==> config.mk <==
export PLATFORM = asap7
export DESIGN_NAME = soc_evt_sender
export DESIGN_NICKNAME = d
export VERILOG_FILES = /design/src/rtl/soc_evt_pkg.sv /design/src/rtl/rr_arbiter_pointer.sv /design/src/rtl/soc_evt_sender.sv
export SDC_FILE = /design/constraint.sdc
export NUM_CORES = 1
export LEC_CHECK = 0
export BUFFER_PORTS_ARGS = -buffer_cell BUFx2_ASAP7_75t_R
export CORE_AREA = 1 1 18.8 10.2
export CORNER = TC
export CTS_CLUSTER_SIZE = 30
export DETAILED_ROUTE_END_ITERATION = 10
export DIE_AREA = 0 0 19.8 11.2
export GPL_ROUTABILITY_DRIVEN = 1
export PLACE_DENSITY = 0.77
export SYNTH_ARGS = -nofsm -noshare
export SYNTH_HDL_FRONTEND = slang
export SYNTH_HIERARCHICAL = 1
export SYNTH_MINIMUM_KEEP_SIZE = 0
export SYNTH_SLANG_ARGS = --single-unit
==> constraint.sdc <==
# times in ps, capacitances in fF
create_clock -name clk_i -period 540 [get_ports clk_i]
set_input_delay 108 -clock clk_i [delete_from_list [all_inputs] [get_ports clk_i]]
set_output_delay 108 -clock clk_i [all_outputs]
set_load 3 [all_outputs]
==> src/rtl/soc_evt_pkg.sv <==
// ---------------------------------------------------------------------------
// soc_evt_pkg
//
// Shared definitions for the SoC-side peripheral event sender and the
// round-robin pointer arbiter it uses.
//
// Contents:
//   EVNT_WIDTH_DEFAULT : default event ID width. The cluster-side event
//                        FIFO must be built with the same width.
//   EVT_NB_DEFAULT     : default number of SoC peripheral event sources.
//   evt_id_t           : event ID type at the default width.
//   IDX_W              : source index width for the default source count.
//   idx_width()        : index width for an arbitrary source count. It never
//                        returns less than 1, so a vector of one source still
//                        gets a legal index.
// ---------------------------------------------------------------------------
package soc_evt_pkg;

  localparam int EVNT_WIDTH_DEFAULT = 8;
  localparam int EVT_NB_DEFAULT     = 32;

  typedef logic [EVNT_WIDTH_DEFAULT-1:0] evt_id_t;

  // Index width needed to address every source in a vector of n sources.
  function automatic int idx_width(input int n);
    return (n > 1) ? $clog2(n) : 1;
  endfunction

  localparam int IDX_W = idx_width(EVT_NB_DEFAULT);

endpackage

==> src/rtl/rr_arbiter_pointer.sv <==
// ---------------------------------------------------------------------------
// rr_arbiter_pointer
//
// Purely combinational round-robin search with wrap-around. The search
// starts at (last_ptr + 1) mod N, wraps past index N-1 back to 0, and the
// first asserted request it reaches wins. The block holds no state: the
// caller stores the pointer and updates it when a grant is actually taken.
// That lets other dispatch-style blocks reuse the same search.
//
// Parameters:
//   N      : number of requesters.
//   IDX_W  : width of the pointer and grant index.
//
// Ports:
//   req       in  N      request vector.
//   last_ptr  in  IDX_W  index granted most recently.
//   gnt_valid out 1      at least one request is asserted.
//   gnt_idx   out IDX_W  index of the winning request. It is 0 when
//                        gnt_valid is 0.
// ---------------------------------------------------------------------------
module rr_arbiter_pointer
  import soc_evt_pkg::*;
#(
  parameter int N     = EVT_NB_DEFAULT,
  parameter int IDX_W = idx_width(N)
) (
  input  logic [N-1:0]     req,
  input  logic [IDX_W-1:0] last_ptr,
  output logic             gnt_valid,
  output logic [IDX_W-1:0] gnt_idx
);

  // The wrap-around search runs in two ascending passes, so no modulo is
  // needed. The first pass covers indices above the pointer. The second
  // pass covers indices up to and including the pointer. The second pass
  // only takes a request when the first pass found nothing, so the first
  // hit in wrapped order always wins.
  always_comb begin
    gnt_valid = 1'b0;
    gnt_idx   = '0;
    for (int i = 0; i < N; i++) begin
      if (!gnt_valid && req[i] && (IDX_W'(i) > last_ptr)) begin
        gnt_valid = 1'b1;
        gnt_idx   = IDX_W'(i);
      end
    end
    for (int i = 0; i < N; i++) begin
      if (!gnt_valid && req[i] && (IDX_W'(i) <= last_ptr)) begin
        gnt_valid = 1'b1;
        gnt_idx   = IDX_W'(i);
      end
    end
  end

endmodule

==> src/rtl/soc_evt_sender.sv <==
// ---------------------------------------------------------------------------
// soc_evt_sender
//
// SoC-side transmitter that feeds the cluster's peripheral event FIFO.
// Single-cycle event pulses from NB_EVT peripherals are stored as one
// pending bit per source. Pending sources are arbitrated round-robin, and
// one event ID (ID_BASE + source index) goes out per valid/ready handshake.
// A pulse that arrives while its source is still pending is dropped, and
// the drop is recorded in a sticky per-source lost flag.
//
// Parameters:
//   NB_EVT     : number of event sources (2..256).
//   EVNT_WIDTH : event ID width. Must match the cluster-side receiver.
//   ID_BASE    : ID sent for source 0.
//
// Ports:
//   clk_i        in  1           clock.
//   rst_i        in  1           synchronous active-high reset.
//   evt_i        in  NB_EVT      event pulses. Each high cycle is one event.
//   evt_mask_i   in  NB_EVT      1 = source enabled.
//   evt_valid_o  out 1           event ID available to the cluster.
//   evt_ready_i  in  1           cluster FIFO not full.
//   evt_data_o   out EVNT_WIDTH  event ID.
//   lost_o       out NB_EVT      sticky per-source lost-event flags.
//   lost_clr_i   in  NB_EVT      clears the matching lost_o bits.
//   busy_o       out 1           events pending or the output slot is full.
// ---------------------------------------------------------------------------
module soc_evt_sender
  import soc_evt_pkg::*;
#(
  parameter int NB_EVT     = EVT_NB_DEFAULT,
  parameter int EVNT_WIDTH = EVNT_WIDTH_DEFAULT,
  parameter int ID_BASE    = 0
) (
  input  logic                  clk_i,
  input  logic                  rst_i,
  input  logic [NB_EVT-1:0]     evt_i,
  input  logic [NB_EVT-1:0]     evt_mask_i,
  output logic                  evt_valid_o,
  input  logic                  evt_ready_i,
  output logic [EVNT_WIDTH-1:0] evt_data_o,
  output logic [NB_EVT-1:0]     lost_o,
  input  logic [NB_EVT-1:0]     lost_clr_i,
  output logic                  busy_o
);

  localparam int SRC_IDX_W = idx_width(NB_EVT);
  localparam logic [EVNT_WIDTH-1:0] ID_BASE_V = EVNT_WIDTH'(ID_BASE);
  localparam logic [SRC_IDX_W-1:0]  PTR_RESET = SRC_IDX_W'(NB_EVT - 1);

  // Elaboration-time guards. Every source ID must fit in the event ID
  // width, and the source count must stay in the supported range.
  if ((ID_BASE + NB_EVT) > (1 << EVNT_WIDTH)) begin : g_bad_id_range
    $error("soc_evt_sender: ID_BASE + NB_EVT exceeds the event ID range");
  end
  if ((NB_EVT < 2) || (NB_EVT > 256)) begin : g_bad_nb_evt
    $error("soc_evt_sender: NB_EVT must be within 2..256");
  end

  logic [NB_EVT-1:0]     pending_q;
  logic [NB_EVT-1:0]     lost_q;
  logic [SRC_IDX_W-1:0]  last_grant_q;
  logic                  busy_q;

  logic [NB_EVT-1:0]     capture;
  logic [NB_EVT-1:0]     arb_req;
  logic                  gnt_valid;
  logic [SRC_IDX_W-1:0]  gnt_idx;
  logic                  slot_free;
  logic                  grant_fire;
  logic [NB_EVT-1:0]     grant_vec;
  logic [NB_EVT-1:0]     lost_set;
  logic [NB_EVT-1:0]     pending_next;
  logic [NB_EVT-1:0]     lost_next;
  logic                  valid_next;
  logic                  busy_next;
  logic [EVNT_WIDTH-1:0] grant_id;

  // Masked pulses are discarded right here, so they can never become
  // pending and can never count as lost. A source that is already pending
  // and gets masked later keeps its pending bit. It is only hidden from
  // the arbiter until it is unmasked again.
  assign capture = evt_i & evt_mask_i;
  assign arb_req = pending_q & evt_mask_i;

  rr_arbiter_pointer #(
    .N     (NB_EVT),
    .IDX_W (SRC_IDX_W)
  ) u_arb (
    .req       (arb_req),
    .last_ptr  (last_grant_q),
    .gnt_valid (gnt_valid),
    .gnt_idx   (gnt_idx)
  );

  // The single output register can take a new ID when it is empty or when
  // its current ID is being accepted this cycle.
  assign slot_free  = !evt_valid_o || evt_ready_i;
  assign grant_fire = slot_free && gnt_valid;
  assign grant_id   = ID_BASE_V + EVNT_WIDTH'(gnt_idx);

  // One-hot copy of the grant that is actually taken this cycle.
  always_comb begin
    grant_vec = '0;
    if (grant_fire) begin
      grant_vec[gnt_idx] = 1'b1;
    end
  end

  // A pulse is lost only when its source stays pending this cycle.
  // Clearing the granted bit before OR-ing in the new captures means a
  // pulse on the source that is being granted becomes a fresh pending
  // event. A new loss wins over a clear request on the same bit.
  assign lost_set     = capture & pending_q & ~grant_vec;
  assign pending_next = (pending_q & ~grant_vec) | capture;
  assign lost_next    = (lost_q & ~lost_clr_i) | lost_set;
  assign valid_next   = slot_free ? gnt_valid : evt_valid_o;

  // busy is computed from next-state values and registered, so the output
  // is a flop and cannot glitch. It drops only once the slot is empty and
  // nothing is pending.
  assign busy_next = (|pending_next) || valid_next;

  // All state lives here. The ID register and the round-robin pointer only
  // move when a grant is taken. While the cluster stalls, the held ID stays
  // untouched.
  always_ff @(posedge clk_i) begin
    if (rst_i) begin
      pending_q    <= '0;
      lost_q       <= '0;
      evt_valid_o  <= 1'b0;
      evt_data_o   <= '0;
      last_grant_q <= PTR_RESET;
      busy_q       <= 1'b0;
    end else begin
      pending_q   <= pending_next;
      lost_q      <= lost_next;
      evt_valid_o <= valid_next;
      busy_q      <= busy_next;
      if (grant_fire) begin
        evt_data_o   <= grant_id;
        last_grant_q <= gnt_idx;
      end
    end
  end

  assign lost_o = lost_q;
  assign busy_o = busy_q;

endmodule

==> results of run 1 <==
## path summary, 6_finish.rpt
| kind | start | end | slack, ps | cells past startpoint |
|---|---|---|---|---|
| min | lost_clr_i[19] | lost_o[19] | 65 | 3 |
| max | last_grant_q[3] | busy_o | -77 | 19 |
| min reg2reg | lost_o[3] | lost_o[3] | 67 | 2 |
| max reg2reg | last_grant_q[3] | busy_o | -77 | 19 |
## sequential cells by signal, summed over array words and instances, names as in the netlist
register      flops
busy_o            1
evt_data_o        5
evt_valid_o       1
last_grant_q      5
lost_o           32
pending_q        32
## metrics by stage
stage               setup TNS (ps)  utilization (%)  power, mW  cells  worst slack, ps
floorplan                    -56.2                -      0.568    710            -56.2
global placement             -2032             65.8      0.762   1064             -102
detailed placement           -2429             65.8      0.765   1064             -110
CTS                           -219             68.3      0.915   1092            -64.4
global route                 -1486             70.1       1.02   1107            -86.8
finish                        -941             70.1      0.993   1107            -77.4
## cell usage after synthesis, types with 2 or more instances
master      n  area share (%)
AND2x2     99              11
AND3x1     18             2.0
AND3x2      2            0.26
AND4x1     25             3.3
AND5x1      8             1.2
AO21x1     39             4.4
AO221x1     5            0.94
AO32x1     16             2.4
AOI21x1    24             3.6
AOI22x1     2            0.37
BUFx2      14             1.3
BUFx3       4            0.45
BUFx6f      3            0.56
DFFHQNx1   76              28
INVx1     131             7.4
NAND2x1    49             5.5
NOR2x1     54             6.1
NOR3x1      6             1.2
OA211x2    23             3.4
OA21x2     17             2.2
OA22x2      4            0.75
OAI21x1     7             1.0
OAI22x1    22             4.1
OR2x2      17             1.9
OR3x1      20             2.2
OR4x1      12             1.6
## area by class of cell
cell class	instances	area [sq um]	share of cell area (%)
repair buffers	336	29.0	26.1
well taps	66	1.92	1.74
clock buffers	12	1.40	1.26
inverters	131	5.93	5.35
multi-input cells	479	50.0	45.1
tie cells	3	0.131	0.118
clock inverters	4	0.365	0.329
flip-flops and latches	76	22.2	20.0
## metal layers
| layer | global-route usage, % | vias up | wire length [um] |
|---|---|---|---|
| M1 | - | 3043 | - |
| M2 | 33.5 | 4069 | 927 |
| M3 | 20.8 | 783 | 914 |
| M4 | 8.32 | 90 | 556 |
| M5 | 2.13 | 2 | 60 |
| M6 | 0 | 0 | 1 |
| M7 | 0 | - | 0 |
## cells by family (layout without fill, tap and decap cells)
family	after synthesis	in the layout	synth area share [%]
AOI/OAI and AO/OA	165	166	24.7
buffers and inverters	153	483	9.83
other	1	3	0.0562
DFF	76	76	28.5
and+or+nand+nor	313	313	37.0
## worst max-delay path, stage by stage (launching register included)
cell and delay (ps):
DFFHQNx1 60, INVx2 14, BUFx6f 23, BUFx6f 22, AND4x2 43, OAI21x1 17, AOI21x1 27, AND3x1 33
AND4x2 44, BUFx3 23, AND4x1 35, AO21x1 22, OR4x2 32, AND2x4 27, AND4x1 36, OA21x2 25
AND4x1 32, AND5x1 37, AND5x1 38, AOI21x1 10
## power breakdown
part / internal [mW] / switching, mW / leakage, nW / total [mW]
clock: 0.0512 / 0.0627 / 2.19 / 0.114
sequential: 0.195 / 0.0109 / 17.0 / 0.206
combinational: 0.342 / 0.330 / 96.4 / 0.673
## what timing repair did
| item | CTS | global route |
|---|---|---|
| gates cloned | 2 | 1 |
| hold buffers | 0 | 0 |
| pin swaps | 33 | 45 |
| setup buffers | 10 | 20 |
| endpoints found under the setup margin | 51 | 49 |
| gates resized for setup | 23 | 36 |
| endpoints found under the hold margin | 0 | 0 |
==> impl_metrics.csv, run 1 <==
group,metric,value,unit
timing,post-route-period-util,114,%
synth,seq_area_frac_synth,28.5,%
cts,cts.sinks,76,
detailed_routing,drt_iter0_drc,229,
timing,rsz0062_at_grt,"yes",
die,io_pins,141,
synth,post_synth.cell_area_avg,0.110,sq um
place,dp_hpwl,1990,um
synth,synthCells,708,
global_route,grt_overflow_total,0,
power_and_ir_drop,p_leak,116,nW
synth,ys_warn_count,33,
detailed_routing,firstDrtPassIters,5,
global_route,grt_max_degree,44,
finish,final_area,111,sq um
timing,hold_viol,0,
die,start_util,49.2,%
outcome,run_status,"finished with violations",
finish,syn_to_final_growth,42.5,%
die,die_y,11.2,um
synth,ys_async_sr_fraction,0,%
critical_path,path_max_fanout,8,
cts,clkLatencyLatePin,65,ps
finish,layout_commonest_cell,"BUFx3",
timing,holdWs,64.9,ps
finish,fillers,848,
outcome,violations,"setup timing",
detailed_routing,detail-route-antenna-nets,0,
cts,cts_tree,"done",
timing,slew_headroom,31.1,%
cts,cts_max_level,3,
timing,timing.final.crit_period,617,ps
die,core_area,158,sq um
critical_path,crit_arrival,675,ps
finish,diodes,0,
power_and_ir_drop,p_per_area,8950,nW/um^2
timing,finalSetupViolCount,47,
finish,layout-drive-gt1-share,53.2,%
cts,cts_buffers,9,
finish,layout_common_cells,"173 x BUFx3, 140 x BUFx2, 119 x INVx1, 89 x AND2x2, 76 x DFFHQNx1",
finish,fin_nets,1135,
global_route,grt_pass1_wl,3610,um
detailed_routing,wire_per_inst,2.22,um
cts,clk_path_buf_depth,2,
synth,synth_ff_type,"DFFHQNx1",
detailed_routing,drc,0,
place,io_buffers,137,
timing,drv_slew,0,
die,die_w,19.8,um
die,dieArea,222,sq um
power_and_ir_drop,ir_worst_vdd,0.00344,V
global_route,grt_usage,13.1,%
synth,ys_seq_elements,76,
synth,syn-cell-area,77.8,sq um
detailed_routing,vias,7987,
die,fp-row-count,33,
timing,layout_setup_ws,-77.4,ps
job,cap_viol_max_count,0,
detailed_routing,via_per_inst,7.21,
place,gp_congestion,0.643,
critical_path,cp-start-kind,"register",
timing,fmax,1620,MHz
detailed_routing,wl,2460,um
timing,tightest_slew,221,ps
cts,cts-root-buf,"BUFx4",
critical_path,critPathKind,"reg -> reg",
min_path,hold_class,"in -> reg",
place,placed_area,104,sq um
global_route,grt_pass1_vias,7063,
critical_path,cp.required,598,ps
synth,synth_cell_type_count,37,
critical_path,cp-end-kind,"register",
cts,path_clk_slew,26,ps
timing,clock_skew,5.00,ps
Power figures use the tool's default switching activity.
==> run 2: changes to the inputs <==
PLACE_DENSITY = 0.75   (was 0.77)
==> impl_metrics.csv, run 2 (synthesized netlist as in run 1, its figures left out) <==
group,metric,value,unit
outcome,run_status,"finished with violations",
outcome,violations,"setup timing",
place,dp.cells,1078,
detailed_routing,drc,0,
die,io_pins,141,
place,io_buffers,137,
finish,fillers,844,
die,dieArea,222,sq um
global_route,grt_pass1_wl,3670,um
finish,fin_nets,1135,
detailed_routing,firstDrtPassIters,4,
timing,drv_slew,0,
timing,clock_skew,5.01,ps
finish,layout_commonest_cell,"BUFx3",
timing,rsz0062_at_grt,"yes",
job,cap_viol_max_count,0,
detailed_routing,wl,2450,um
die,die_y,11.2,um
power_and_ir_drop,p_total,0.942,mW
cts,clkLatencyLatePin,66,ps
timing,post-route-period-util,113,%
timing,layout_setup_ws,-68.9,ps
global_route,grt_overflow_total,0,
critical_path,cp.required,599,ps
critical_path,crit_arrival,667,ps
cts,clk_path_buf_depth,2,
die,start_util,49.2,%
critical_path,crit_buf_inv,3,
cts,path_clk_slew,27,ps
timing,hold_viol,0,
detailed_routing,vias,7896,
finish,stdcell_count,1107,
cts,cts-root-buf,"BUFx4",
place,dp_hpwl,2070,um
min_path,hold_class,"in -> reg",
critical_path,rrSetupSlack,-69,ps
cts,cts_tree,"done",
finish,layout-drive-gt1-share,52.2,%
finish,final_core_util,68.7,%
detailed_routing,detail-route-antenna-nets,0,
global_route,grt_usage,13.3,%
critical_path,slowest_delay,62,ps
critical_path,cp_top_family,"simple AND/OR/NAND/NOR gates",
detailed_routing,drt_iter0_drc,186,
global_route,grt_max_degree,44,
global_route,grt_pass1_vias,7177,
power_and_ir_drop,p_leak,112,nW
timing,slew_headroom,31.7,%
timing,tightest_slew,219,ps
die,die_w,19.8,um
cts,cts_max_level,3,
cts,cts_buffers,9,
die,fp-row-count,33,
die,core_area,158,sq um
detailed_routing,via_per_inst,7.13,
timing,finalSetupTns,-325,ps
timing,fmax,1640,MHz
finish,syn_to_final_growth,39.8,%
critical_path,cp-end-kind,"register",
detailed_routing,wire_per_inst,2.21,um
critical_path,path_cells,"INVx2 -> BUFx3 -> INVx1 -> AND3x1 -> NOR3x1 -> AND3x4 -> AND3x4 -> OA211x2 -> OR4x1 -> OR4x1 -> NOR2x1 -> AND4x1 -> OA21x2 -> AND4x1 -> AND5x1 -> AND5x1 -> AOI21x1",
timing,finalSetupViolCount,21,
finish,layout_common_cells,"189 x BUFx3, 138 x BUFx2, 121 x INVx1, 93 x AND2x2, 76 x DFFHQNx1",
timing,timing.final.crit_period,609,ps
power_and_ir_drop,p_per_area,8650,nW/um^2
critical_path,cp_slowest_cell,"DFFHQNx1",
timing,holdWs,62.7,ps
critical_path,path_max_fanout,8,
cts,cts.sinks,76,
critical_path,cp-start-kind,"register",
place,gp_congestion,0.647,
power_and_ir_drop,ir_worst_vdd,0.00304,V
finish,diodes,0,
critical_path,critPathKind,"reg -> reg",
[run 2: cell count changes in the layout (fill, tap and decap cells not counted), moves of 3 or more]
cell    change
BUFx3      +16
AND2x4      -4
AND3x4      -3
BUFx6f     -12
AND2x2      +4
[run 2: worst paths after layout]
check | startpoint | end | cells past startpoint
worst max-delay path | last_grant_q[1] | busy_o | 17
worst min-delay path | lost_clr_i[3] | lost_o[3] | 3
worst max register to register | last_grant_q[1] | busy_o | 17
worst min register to register | lost_o[3] | lost_o[3] | 2
[run 2: cell type report]
| cell class | count | area [sq um] | share of cell area, % |
|---|---|---|---|
| Sequential cell | 76 | 22.2 | 20.4 |
| Tap cell | 66 | 1.92 | 1.77 |
| Tie cell | 3 | 0.131 | 0.121 |
| Clock inverter | 4 | 0.365 | 0.335 |
| Inverter | 131 | 5.88 | 5.40 |
| Multi-Input combinational cell | 479 | 49.0 | 45.0 |
| Clock buffer | 12 | 1.40 | 1.29 |
| Timing Repair Buffer | 336 | 28.0 | 25.7 |
[run 2: worst reg2reg max path, stage delays in order, from the launching register on]
cell and delay [ps]:
DFFHQNx1 62, INVx2 21, BUFx3 28, INVx1 20, AND3x1 37, NOR3x1 27, AND3x4 39, AND3x4 28
OA211x2 39, OR4x1 38, OR4x1 48, NOR2x1 28, AND4x1 41, OA21x2 28, AND4x1 29, AND5x1 36
AND5x1 39, AOI21x1 12
[run 2: power breakdown]
part | total (mW) | internal [mW] | leakage, nW | switching [mW]
Clock | 0.116 | 0.0513 | 2.19 | 0.0652
Combinational | 0.619 | 0.310 | 92.5 | 0.309
Sequential | 0.206 | 0.195 | 17.0 | 0.0107
[run 2: timing repair]
item / in CTS / in global routing
hold buffers: 0 / 0
cloned: 1 / 0
setup buffers: 12 / 0
endpoints found under the setup margin: 49 / 44
pin swaps: 21 / 3
resized for setup: 22 / 5
[run 2: through the flow]
step	setup WS, ps	cell area [sq um]
2_1_floorplan	-56.2	78.5
3_3_place_gp	-102	105
3_5_place_dp	-113	105
4_1_cts	-57.4	109
5_1_grt	-75.9	109
6_report	-68.9	109
[run 2: layer usage]
metal	track usage (%)	vias to the layer above	routed length [um]
M7	0	-	0
M6	0	0	0
M5	2.23	0	65
M4	7.90	75	559
M3	20.9	781	891
M2	34.6	3995	932
M1	-	3045	-
==> run 3: changes to the inputs <==
CELL_PAD_IN_SITES_DETAIL_PLACEMENT = 1   (was not set)
CELL_PAD_IN_SITES_GLOBAL_PLACEMENT = 1   (was not set)
CORE_AREA = 1 1 21.4 11.5   (was 1 1 18.8 10.2)
DIE_AREA = 0 0 22.4 12.5   (was 0 0 19.8 11.2)
==> impl_metrics.csv, run 3 (synthesized netlist as in run 1, its figures left out) <==
group,metric,value,unit
finish,diodes,0,
global_route,grt_pass1_wl,4130,um
place,place_ws,-121,ps
detailed_routing,via_per_inst,7.12,
die,io_pins,141,
critical_path,path_max_fanout,8,
timing,slew_headroom,27.1,%
critical_path,cp-start-kind,"register",
finish,multiInputGateArea,49.8,sq um
die,die_w,22.4,um
die,start_util,37.3,%
power_and_ir_drop,p_per_area,9430,nW/um^2
timing,timing.final.crit_period,623,ps
global_route,grt_usage,12.1,%
min_path,hold_class,"in -> reg",
timing,drv_slew,0,
finish,layout_common_cells,"197 x BUFx3, 139 x BUFx2, 121 x INVx1, 91 x AND2x2, 76 x DFFHQNx1",
die,core_area,209,sq um
outcome,violations,"setup timing",
timing,finalSetupViolCount,49,
timing,tightest_slew,233,ps
place,io_buffers,137,
timing,clock_skew,4.25,ps
cts,cts_tree,"done",
finish,layout-drive-gt1-share,53.8,%
critical_path,rrSetupSlack,-83,ps
cts,clkLatencyLatePin,66,ps
job,cap_viol_max_count,0,
finish,stdcell_count,1142,
cts,cts_buffers,9,
power_and_ir_drop,p_leak,119,nW
finish,regArea,22.2,sq um
power_and_ir_drop,ir_worst_vdd,0.00289,V
power_and_ir_drop,p_total,1.07,mW
detailed_routing,firstDrtPassIters,4,
timing,fmax,1610,MHz
critical_path,cp.required,599,ps
place,dp.cells,1097,
global_route,grt_pass1_vias,7555,
detailed_routing,detail-route-antenna-nets,0,
cts,clk_path_buf_depth,2,
detailed_routing,drc,0,
die,dieArea,280,sq um
timing,layout_setup_ws,-82.7,ps
finish,syn_to_final_growth,46.1,%
cts,path_clk_slew,24,ps
place,gp_congestion,0.642,
detailed_routing,wl,2810,um
critical_path,critPathKind,"reg -> reg",
critical_path,cp-end-kind,"register",
finish,fillers,1636,
outcome,run_status,"finished with violations",
cts,cts-root-buf,"BUFx4",
finish,layout_commonest_cell,"BUFx3",
die,die_y,12.5,um
timing,holdWs,63.7,ps
detailed_routing,vias,8134,
detailed_routing,wire_per_inst,2.46,um
cts,cts_max_level,3,
timing,post-route-period-util,115,%
critical_path,crit_arrival,681,ps
cts,cts.sinks,76,
die,fp-row-count,38,
finish,final_core_util,54.5,%
place,dp_hpwl,2350,um
global_route,grt_overflow_total,0,
finish,fin_nets,1160,
timing,rsz0062_at_grt,"yes",
timing,hold_viol,0,
global_route,grt_max_degree,44,
detailed_routing,drt_iter0_drc,97,
-- run 3: layout make-up --
| type | instances | share of cell area (%) |
|---|---|---|
| tie | 3 | 0.115 |
| multi-input combinational | 480 | 43.8 |
| clock buffer | 16 | 2.17 |
| tap | 76 | 1.95 |
| inverter | 131 | 5.19 |
| sequential | 76 | 19.5 |
| timing repair buffer | 360 | 27.3 |
-- run 3: final timing paths --
kind,start,endpoint,depth (start not counted)
setup / recovery,last_grant_q[2],busy_o,20
hold / removal,lost_clr_i[3],lost_o[3],3
setup reg to reg,last_grant_q[2],busy_o,20
hold reg to reg,lost_o[3],lost_o[3],2
-- run 3: stage by stage --
step,cell area (sq um),setup TNS [ps]
2_1_floorplan,78.5,-56.2
3_3_place_gp,107,-2821
3_5_place_dp,107,-3432
4_1_cts,113,-660
5_1_grt,114,-1733
6_report,114,-1097
-- run 3: timing repair --
action	in CTS	in global routing
hold endpoints to repair	0	0
pin swaps	43	34
resized for setup	44	8
hold buffers	0	0
setup endpoints to repair	61	61
gates cloned	2	0
setup buffers	22	16
-- run 3: critical path, stage by stage (launching register included) --
cell and delay, ps:
DFFHQNx1 57, INVx1 16, BUFx6f 25, BUFx12f 23
OAI21x1 10, AO32x1 41, BUFx3 27, NOR2x1 10
OA21x2 18, OR3x1 33, AO222x2 44, OR4x1 35
OR4x1 53, BUFx3 28, INVx3 10, AND4x1 39
AO21x1 27, AND2x2 22, AND5x1 41, AND5x1 40
AOI21x1 12
-- run 3: routing by layer --
| metal | routed length (um) | track usage [%] |
|---|---|---|
| M2 | 1210 | 31.1 |
| M3 | 1090 | 19.7 |
| M4 | 439 | 6.72 |
| M5 | 64 | 1.57 |
| M6 | 7 | 0 |
| M7 | 0 | 0 |
-- run 3: power breakdown --
group | internal (mW) | switching [mW] | leakage [nW]
registers | 0.196 | 0.0109 | 17.0
logic | 0.374 | 0.342 | 98.7
clock network | 0.0890 | 0.0610 | 3.39
total | 0.659 | 0.414 | 119
